$ cat src/rtl/snake_pkg.sv
// Shared constants for the snake game counter datapath.
package snake_pkg;

    // Count direction encodings for the dir input
    localparam logic DIR_UP    = 1'b0;
    localparam logic DIR_DOWN  = 1'b1;

    // Boundary behaviour encodings for the mode_sat input
    localparam logic MODE_WRAP = 1'b0;
    localparam logic MODE_SAT  = 1'b1;

endpackage : snake_pkg

$ cat src/rtl/edge_pulser.sv
// Rising-edge detector. The history register resets to 1 so that an input
// already high when reset is released is not reported as a fresh edge.
module edge_pulser (
    input  logic clock,
    input  logic reset_n,
    input  logic d,
    output logic pulse
);

    logic q_r;

    // Track the previous value of d; history is forced high during reset
    always_ff @(posedge clock) begin
        if (!reset_n) begin
            q_r <= 1'b1;
        end else begin
            q_r <= d;
        end
    end

    assign pulse = d & ~q_r;

endmodule : edge_pulser

$ cat src/rtl/snake_wrap_counter.sv
// Parametrised up/down modulo or saturating counter with parallel load and a
// registered wrap pulse for cascading (grid position, tick dividers, score).
module snake_wrap_counter
    import snake_pkg::*;
#(
    parameter int                 WIDTH     = 10,
    parameter bit                 EDGE_EN   = 1'b1,
    parameter logic [WIDTH-1:0]   RESET_VAL = '0
) (
    input  logic             clock,
    input  logic             reset_n,
    input  logic [WIDTH-1:0] max,
    input  logic             en,
    input  logic             dir,
    input  logic             mode_sat,
    input  logic             load,
    input  logic [WIDTH-1:0] load_val,
    output logic [WIDTH-1:0] count,
    output logic             wrap,
    output logic             at_max
);

    logic [WIDTH-1:0] count_r;
    logic             wrap_r;
    logic             step_s;
    logic [WIDTH-1:0] count_nxt_s;
    logic             wrap_nxt_s;

    // Step source: one step per en rising edge, or one per cycle en is high
    generate
        if (EDGE_EN) begin : g_edge
            edge_pulser u_edge_pulser (
                .clock   (clock),
                .reset_n (reset_n),
                .d       (en),
                .pulse   (step_s)
            );
        end else begin : g_level
            assign step_s = en;
        end
    endgenerate

    // Next count and wrap: load beats step; boundary test precedes arithmetic
    always_comb begin
        count_nxt_s = count_r;
        wrap_nxt_s  = 1'b0;
        if (load) begin
            if (load_val > max) begin
                count_nxt_s = max;
            end else begin
                count_nxt_s = load_val;
            end
        end else if (step_s) begin
            case (dir)
                DIR_UP: begin
                    if (count_r < max) begin
                        count_nxt_s = count_r + WIDTH'(1);
                    end else if (mode_sat == MODE_WRAP) begin
                        count_nxt_s = '0;
                        wrap_nxt_s  = 1'b1;
                    end else begin
                        count_nxt_s = count_r;
                    end
                end
                DIR_DOWN: begin
                    // Out-of-range count (max shrunk at runtime) clamps first
                    if (count_r > max) begin
                        count_nxt_s = max;
                    end else if (count_r != '0) begin
                        count_nxt_s = count_r - WIDTH'(1);
                    end else if (mode_sat == MODE_SAT) begin
                        count_nxt_s = count_r;
                    end else begin
                        count_nxt_s = max;
                        wrap_nxt_s  = 1'b1;
                    end
                end
                default: begin
                    count_nxt_s = count_r;
                end
            endcase
        end else begin
            count_nxt_s = count_r;
        end
    end

    // Count and wrap state registers with synchronous active-low reset
    always_ff @(posedge clock) begin
        if (!reset_n) begin
            count_r <= RESET_VAL;
            wrap_r  <= 1'b0;
        end else begin
            count_r <= count_nxt_s;
            wrap_r  <= wrap_nxt_s;
        end
    end

    assign count  = count_r;
    assign wrap   = wrap_r;
    assign at_max = (count_r == max);

endmodule : snake_wrap_counter

$ cat config.mk
export PLATFORM = ihp-sg13g2
export DESIGN_NAME = snake_wrap_counter
export DESIGN_NICKNAME = d
export VERILOG_FILES = /design/src/rtl/snake_pkg.sv /design/src/rtl/edge_pulser.sv /design/src/rtl/snake_wrap_counter.sv
export SDC_FILE = /design/constraint.sdc
export NUM_CORES = 1
export LEC_CHECK = 0
export CAP_MARGIN = 20
export CORE_MARGIN = 24
export CORE_UTILIZATION = 40
export DETAILED_ROUTE_END_ITERATION = 12
export DONT_BUFFER_PORTS = 1
export PLACE_DENSITY_LB_ADDON = 0.3
export SYNTH_ARGS = -nofsm -noshare
export SYNTH_HDL_FRONTEND = slang
export SYNTH_SLANG_ARGS = --single-unit
$ cat constraint.sdc
create_clock -name clock -period 2.7 [get_ports clock]
set_input_delay 0.135 -clock clock [delete_from_list [all_inputs] [get_ports clock]]
set_output_delay 0.135 -clock clock [all_outputs]
set_load 0.05 [all_outputs]
==> flow_summary.json, run 1 <==
{
  "wl_metal4_um": 272,
  "synth_flop_cell": "dfrbpq_1",
  "synth_cell_types": 33,
  "cts_tree": "built",
  "peakVddDrop_v": 0.00107,
  "cts-hold-fix-buffers": 0,
  "avgSynthCellArea_um2": 12.4,
  "finClkSkew_ps": 5.52,
  "avgRoutedWirePerCell_um": 29.0,
  "diodes": 0,
  "reg2reg_slack_ps": 510,
  "die_height_um": 137,
  "final_common_cell": "o21ai_1",
  "synth-seq-cells": 12,
  "cts_max_path_buffers": 2,
  "rsz0062_at_grt": "false",
  "hpwl_um": 6240,
  "grt-busiest-layer": "Metal2",
  "max_slew_margin_pct": 82.4,
  "fin_cells": 266,
  "finalWirelength_um": 7720,
  "port_buffers": 0,
  "outcome": "complete, no violations",
  "startpoint_type": "register",
  "use_metal3_pct": 10.3,
  "antenna_found_initial": 0,
  "cp_data_required_time_ps": 2770,
  "place_ws_ps": 562,
  "crit_family": "compound AO/OA/AOI/OAI gates",
  "critPathMostFrequentCell": "a221oi_1",
  "critPathSlowestCell": "o21ai_1",
  "period_minus_slack_ps": 2190,
  "synth.yosys.warnings": 1,
  "wl_metal2_um": 3640,
  "placed_cells": 263,
  "arrival_ps": 2260,
  "post_cts_resized": 0,
  "setup_slack_ps": 508,
  "cap_violations": 0,
  "metal2_usage_pct": 13.1,
  "first_pass_iters": 4,
  "finalSetupViolCount": 0,
  "cts_inserted_buffers": 3,
  "fin_crit_sh_pct": 81.2,
  "tns_ps": 0,
  "min-delay-path-class": "in -> reg",
  "cts.sinks": 12,
  "fp-row-count": 22,
  "metal4_usage_pct": 0.101,
  "place_congestion": 0.502,
  "clock.fmax_mhz": 456,
  "core_um2": 7340,
  "criticalPathCategory": "reg -> reg",
  "grt_max_degree": 16,
  "io_pins": 38,
  "area_growth_pct": -1.10,
  "overflow": 0,
  "worstSetupPathDepth": 10,
  "finalHoldViolations": 0,
  "ant_nets": 0,
  "worstMarginPinSlew_ps": 442,
  "nWellTaps": 0,
  "drt_iter0_markers": 120,
  "clkLatencyLatePin_ps": 180,
  "vias": 1840,
  "layout_common_cells": "o21ai_1, nand2b_1, inv_1, a221oi_1, nand2_1",
  "holdPathStages": 1,
  "cp_max_fo": 8,
  "cts_setup_buffers": 0,
  "cts_root_buf": "buf_4",
  "nNetsFinal": 294,
  "wl_metal3_um": 3800,
  "drc_errors": 0,
  "leakagePower_nw": 269,
  "synthesis.area_um2": 3130,
  "r2r_cells": 10,
  "clkTransAtPathRegs_ps": 50,
  "initial_core_util_pct": 42.7,
  "ys_seq_area_share_pct": 18.8,
  "path_buf_inv": 2,
  "crit_path_cell_trace": "buf_1 > nand2b_1 > nand3_1 > a221oi_1 > a221oi_1 > o21ai_1 > buf_1 > nand4_1 > a221oi_1 > nor2_1",
  "drv_slew": 0,
  "p_per_area_nw_per_um2": 182,
  "dieArea_um2": 18600,
  "chipWidth_um": 137,
  "fanout_violations": 0,
  "endpoint_kind": "register",
  "grt_pass1_wl_um": 12100,
  "crit_path_max_incr_delay_ps": 400,
  "grt_pass1_vias": 1863,
  "via_per_inst": 6.92,
  "drive_gt1_share_pct": 2.63,
  "synthCells": 252,
  "h-tree-depth": 1,
  "grt_usage_pct": 5.81
}
[area by class of cell]
cell class	instances	area (µm²)
repair buffers	14	102
inverters	16	87.1
clock buffers	3	43.5
flip-flops and latches	12	588
tie cells	12	87.1
multi-input cells	209	2190
fillers	502	4250
[state kept, by name, summed over array words and instances (netlist names)]
| register | count |
|---|---|
| count | 10 |
| g_edge.u_edge_pulser.q_r | 1 |
| wrap | 1 |
[cells in the mapped netlist, drive strengths merged, types with 2 or more instances]
master / number / area, µm²
and2: 5 / 47.2
inv: 16 / 87.1
nor4: 7 / 87.1
a21oi: 12 / 109
mux2: 10 / 183
buf: 14 / 259
a22oi: 3 / 32.5
or2: 6 / 54.4
nand2: 17 / 127
and3: 4 / 50.8
a21o: 3 / 38.1
nand2b: 26 / 236
dfrbpq: 12 / 588
nor2: 13 / 94.3
nor2b: 10 / 90.7
a221oi: 16 / 232
nand3: 15 / 136
xnor2: 14 / 203
nand4: 6 / 65.3
nor3: 5 / 45.4
and4: 2 / 29.0
o21ai: 32 / 290
[metal layers]
metal,vias up,share of wire (%)
Metal1,927,-
Metal2,862,47
Metal3,51,49
Metal4,0,3.5
Metal5,-,0
[metrics by stage]
step / total power [mW] / cell area, µm² / hold slack (ps) / util [%]
2_1_floorplan: 0.465 / 3210 / 232 / -
3_3_place_gp: 0.481 / 3060 / 221 / 41.6
3_5_place_dp: 0.480 / 3060 / 229 / 41.6
4_1_cts: 0.566 / 3100 / 38.9 / 42.2
5_1_grt: 0.600 / 3100 / 43.3 / 42.2
6_report: 0.565 / 3100 / 37.8 / 42.2
[worst paths after layout]
kind	start	endpoint
min reg2reg	g_edge.u_edge_pulser.q_r	wrap
min	reset_n	g_edge.u_edge_pulser.q_r
max	count[6]	count[3]
max reg2reg	count[6]	count[3]
[logic make-up (layout without fill, tap and decap cells)]
family	count (synthesis)	in the layout	share of synthesized area (%)
compound gates	66	66	22.4
mux	10	10	5.85
simple gates	118	118	34.7
other cells	1	12	0.232
flops	12	12	18.8
buf+inv	30	33	11.1
xor+xnor	15	15	6.95
[report_power, final]
| part | switching, mW | internal [mW] | total, mW |
|---|---|---|---|
| combinational | 0.114 | 0.0849 | 0.199 |
| clock | 0.0433 | 0.0411 | 0.0847 |
| sequential | 0.0256 | 0.256 | 0.281 |
| total | 0.183 | 0.382 | 0.565 |
No activity file was read; power rests on OpenSTA's default activity.
==> run 2, diff against run 1 <==
==> constraint.sdc (replaced) <==
create_clock -name clock -period 2.2 [get_ports clock]
set_input_delay 0.11 -clock clock [delete_from_list [all_inputs] [get_ports clock]]
set_output_delay 0.11 -clock clock [all_outputs]
set_load 0.05 [all_outputs]
==> run 2 against run 1 <==
Compared with the run above:
- clock power grew 26%
- combinational power grew 34%
- worst setup slack lost 200 ps
- utilization grew 1.2 points
- wire length grew 2.3%
- clock-buffer cell count is the same
- critical path type unchanged
- critical endpoint unchanged
- largest cell class unchanged
- largest power group unchanged
==> flow_summary.json, run 2 (synthesized netlist as in run 1, its figures left out) <==
{
  "cp_data_required_time_ps": 2260,
  "setup_slack_ps": 304,
  "crit_path_cell_trace": "nand2b_1 > nand3_1 > a221oi_1 > a221oi_1 > o21ai_1 > buf_1 > nand4_1 > a221oi_1 > nor2_1",
  "hpwl_um": 6470,
  "diodes": 0,
  "antenna_found_initial": 0,
  "peakVddDrop_v": 0.00171,
  "die_height_um": 137,
  "outcome": "complete, no violations",
  "drive_gt1_share_pct": 3.26,
  "fanout_violations": 0,
  "crit_path_max_incr_delay_ps": 360,
  "cts-hold-fix-buffers": 0,
  "chipWidth_um": 137,
  "startpoint_type": "register",
  "arrival_ps": 1960,
  "post_cts_resized": 0,
  "via_per_inst": 6.80,
  "placed_cells": 273,
  "overflow": 0,
  "cts_inserted_buffers": 3,
  "avgRoutedWirePerCell_um": 28.6,
  "endpoint_kind": "register",
  "drc_errors": 0,
  "dieArea_um2": 18600,
  "worstMarginPinSlew_ps": 397,
  "wl_metal4_um": 203,
  "p_clk_share_pct": 15.2,
  "clock.fmax_mhz": 527,
  "finClkSkew_ps": 4.91,
  "port_buffers": 0,
  "grt_max_degree": 16,
  "internal_power_mw": 0.473,
  "rsz0062_at_grt": "false",
  "finalSetupViolCount": 0,
  "clkTransAtPathRegs_ps": 50,
  "cp_max_fo": 8,
  "area_growth_pct": 1.62,
  "cts_tree": "built",
  "clkLatencyLatePin_ps": 180,
  "tns_ps": 0,
  "grt_pass1_wl_um": 12200,
  "power_frac_comb_pct": 37.9,
  "nFillCells": 514,
  "cts_max_path_buffers": 2,
  "leakagePower_nw": 262,
  "cap_violations": 0,
  "place_ws_ps": 339,
  "core_um2": 7340,
  "place_congestion": 0.507,
  "cts.sinks": 12,
  "drv_slew": 0,
  "largest_reg_flops": 10,
  "cts_setup_buffers": 0,
  "layout_common_cells": "o21ai_1, nand2b_1, buf_1",
  "seqPwrFrac_pct": 46.8,
  "critPathSlowestCell": "o21ai_1",
  "min-delay-path-class": "in -> reg",
  "drt_iter0_markers": 88,
  "criticalPathCategory": "reg -> reg",
  "grt_usage_pct": 5.84,
  "grt_pass1_vias": 1820,
  "wl_metal2_um": 3690,
  "finalHoldViolations": 0,
  "initial_core_util_pct": 42.7,
  "critPathMostFrequentCell": "a221oi_1",
  "whs_ps": 8.19,
  "nWellTaps": 0,
  "period_minus_slack_ps": 1900,
  "first_pass_iters": 6,
  "wl_metal3_um": 4000,
  "h-tree-depth": 1,
  "fin_crit_sh_pct": 86.2,
  "ant_nets": 0,
  "switching_share_pct": 32.8,
  "vias": 1877,
  "finalWirelength_um": 7890,
  "io_pins": 38,
  "fp-row-count": 22,
  "p_per_area_nw_per_um2": 221,
  "p_sw_mw": 0.231,
  "fin_cells": 276,
  "max_slew_margin_pct": 84.2,
  "final_common_cell": "o21ai_1",
  "cts_root_buf": "buf_4",
  "nNetsFinal": 304
}
[run 2: layer usage]
layer | part of all wire [%] | vias up | global-route usage (%)
Metal1 | - | 947 | -
Metal2 | 47 | 878 | 13.2
Metal3 | 51 | 52 | 10.4
Metal4 | 2.6 | 0 | 0
Metal5 | 0 | - | 0
[run 2: path summary, 6_finish.rpt]
path / to / cells after the start / slack, ps / start
setup reg to reg: count[3] / 9 / 300 / count[5]
hold / removal: g_edge.u_edge_pulser.q_r / 1 / 8 / reset_n
setup / recovery: count[3] / 9 / 300 / count[5]
hold reg to reg: count[1] / 2 / 450 / count[1]
[run 2: power groups by stage]
stage               Sequential, mW  Combinational (mW)  Clock [mW]
floorplan                    0.356               0.216           0
global placement             0.333               0.262           0
detailed placement           0.334               0.263           0
CTS                          0.330               0.264       0.110
global route                 0.332               0.292       0.118
finish                       0.330               0.267       0.107
[run 2: worst max-delay path, delay by kind of cell, from the launching register on]
kind / cells / cell delay [ps]
AO/OA/AOI/OAI: 4 / 820
flip-flops: 1 / 260
AND/OR/NAND/NOR: 4 / 420
buffers and inverters: 1 / 270
[run 2: through the flow]
stage,power [mW],utilization (%),instance area [µm²]
after CTS,0.704,43.4,3180
after global routing,0.741,43.4,3180
after detailed placement,0.597,42.8,3140
final,0.704,43.4,3180
after floorplan,0.572,-,3220
after global placement,0.596,42.8,3140
[run 2: layout make-up]
type / instances / area [µm²] / area share [%]
multi-input combinational: 209 / 2200 / 69.2
tie: 12 / 87.1 / 2.74
sequential: 12 / 588 / 18.5
inverter: 16 / 87.1 / 2.74
clock buffer: 3 / 43.5 / 1.37
timing repair buffer: 24 / 176 / 5.53
==> run 3, diff against run 2 <==
==> constraint.sdc (replaced) <==
create_clock -name clock -period 2.2 [get_ports clock]
set_input_delay 0.11 -clock clock [delete_from_list [all_inputs] [get_ports clock]]
set_output_delay 0.11 -clock clock [all_outputs]
set_load 0.005 [all_outputs]
==> run 3 against run 2 <==
Compared with the run above:
- sequential power about the same
- sequential share of layout area up 0.46 points
- wire length down 2.6%
- clock-buffer cell count unchanged
- critical endpoint unchanged
==> flow_summary.json, run 3 (synthesized netlist as in run 1, its figures left out) <==
{
  "critPathSlowestCell": "o21ai_1",
  "p_per_area_nw_per_um2": 215,
  "max_slew_margin_pct": 85.2,
  "period_minus_slack_ps": 1890,
  "fin_crit_sh_pct": 85.7,
  "worstSetupEndpoint": "count[3]",
  "clock.fmax_mhz": 530,
  "overflow": 0,
  "cp_max_fo": 8,
  "endpoint_kind": "register",
  "finClkSkew_ps": 0.957,
  "cts.sinks": 12,
  "peakVddDrop_v": 0.00121,
  "drv_slew": 0,
  "outcome": "complete, no violations",
  "reg2reg_slack_ps": 310,
  "cts_inserted_buffers": 3,
  "multi_input_area_um2": 2190,
  "cts_max_path_buffers": 2,
  "criticalPathCategory": "reg -> reg",
  "dieArea_um2": 18600,
  "diodes": 0,
  "final_common_cell": "o21ai_1",
  "avgRoutedWirePerCell_um": 28.8,
  "cts_setup_buffers": 0,
  "die_height_um": 137,
  "ant_nets": 0,
  "cap_violations": 0,
  "core_um2": 7340,
  "clkTransAtPathRegs_ps": 50,
  "first_pass_iters": 4,
  "grt_max_degree": 16,
  "nWellTaps": 0,
  "arrival_ps": 1950,
  "cts-hold-fix-buffers": 0,
  "drt_iter0_markers": 90,
  "hpwl_um": 6350,
  "h-tree-depth": 1,
  "post_cts_resized": 0,
  "reg2reg_to": "count[3]",
  "min-delay-path-class": "in -> reg",
  "area_growth_pct": -0.869,
  "tns_ps": 0,
  "crit_path_max_incr_delay_ps": 330,
  "via_per_inst": 6.90,
  "layout_common_cells": "o21ai_1, nand2b_1, inv_1, a221oi_1, nand2_1",
  "fp-row-count": 22,
  "port_buffers": 0,
  "seq_area_um2": 588,
  "io_pins": 38,
  "largest_reg_flops": 10,
  "drive_gt1_share_pct": 2.62,
  "reg2reg_from": "count[8]",
  "nNetsFinal": 295,
  "finalHoldViolations": 0,
  "place_ws_ps": 321,
  "chipWidth_um": 137,
  "finalWirelength_um": 7690,
  "nFillCells": 489,
  "grt_pass1_vias": 1850,
  "leakagePower_nw": 270,
  "initial_core_util_pct": 42.7,
  "rsz0062_at_grt": "false",
  "place_congestion": 0.507,
  "finalSetupViolCount": 0,
  "r2r_cells": 10,
  "drc_errors": 0,
  "cts_tree": "built",
  "cts_root_buf": "buf_4",
  "vias": 1843,
  "setup_slack_ps": 314,
  "cp_data_required_time_ps": 2260,
  "clkLatencyLatePin_ps": 180,
  "worstMarginPinSlew_ps": 372,
  "antenna_found_initial": 0,
  "fanout_violations": 0,
  "grt_usage_pct": 5.77,
  "startpoint_type": "register",
  "startpoint": "count[8]",
  "grt_pass1_wl_um": 12100,
  "crit_path_cell_trace": "buf_1 > nor2b_1 > a21oi_1 > o21ai_1 > nand3_1 > o21ai_1 > buf_1 > nand4_1 > a221oi_1 > nor2_1"
}
[run 3: cell count changes in the layout (fill, tap and decap cells not counted), sizes merged]
cell | before | now
buf | 27 | 18
[run 3: layer usage]
layer / vias up / routed length, µm / global-route usage (%)
Metal4: 0 / 282 / 0
Metal1: 926 / - / -
Metal2: 863 / 3640 / 13.5
Metal3: 54 / 3760 / 9.93
Metal5: - / 0 / 0
[run 3: area by class of cell]
cell class / count / share of cell area (%)
sequential: 12 / 18.9
inverter: 16 / 2.80
clock buffer: 3 / 1.40
multi-input combinational: 209 / 70.6
timing repair buffer: 15 / 3.50
tie: 12 / 2.80
[run 3: how the worst min path moves through the flow]
stage          depth (start not counted)  slack, ps    start                  endpoint
3_5_place_dp                           1        200  reset_n  g_edge.u_edge_pulser.q_r
5_1_grt                                1         10  reset_n  g_edge.u_edge_pulser.q_r
6_report                               1          2  reset_n  g_edge.u_edge_pulser.q_r
3_3_place_gp                           1        200  reset_n  g_edge.u_edge_pulser.q_r
2_1_floorplan                          1        210       en  g_edge.u_edge_pulser.q_r
4_1_cts                                1         10  reset_n  g_edge.u_edge_pulser.q_r
[run 3: critical path, delay by kind of cell, from the launching register on]
kind,cells,cell delay [ps]
flops,1,190
compound gates,4,750
buf+inv,2,420
simple gates,4,430
[run 3: power breakdown]
part / internal [mW] / switching [mW] / total (mW)
logic: 0.104 / 0.127 / 0.231
clock network: 0.0504 / 0.0543 / 0.105
registers: 0.314 / 0.0193 / 0.333
total: 0.468 / 0.200 / 0.669
[run 3: metrics by stage]
step	total power, mW	cells	instance area [µm²]	util [%]	hold WS (ps)
6_report	0.669	267	3110	42.3	2.35
3_5_place_dp	0.564	264	3060	41.7	200
4_1_cts	0.666	267	3110	42.3	11.6
2_1_floorplan	0.544	263	3210	-	207
5_1_grt	0.704	267	3110	42.3	12.8
3_3_place_gp	0.563	264	3060	41.7	196
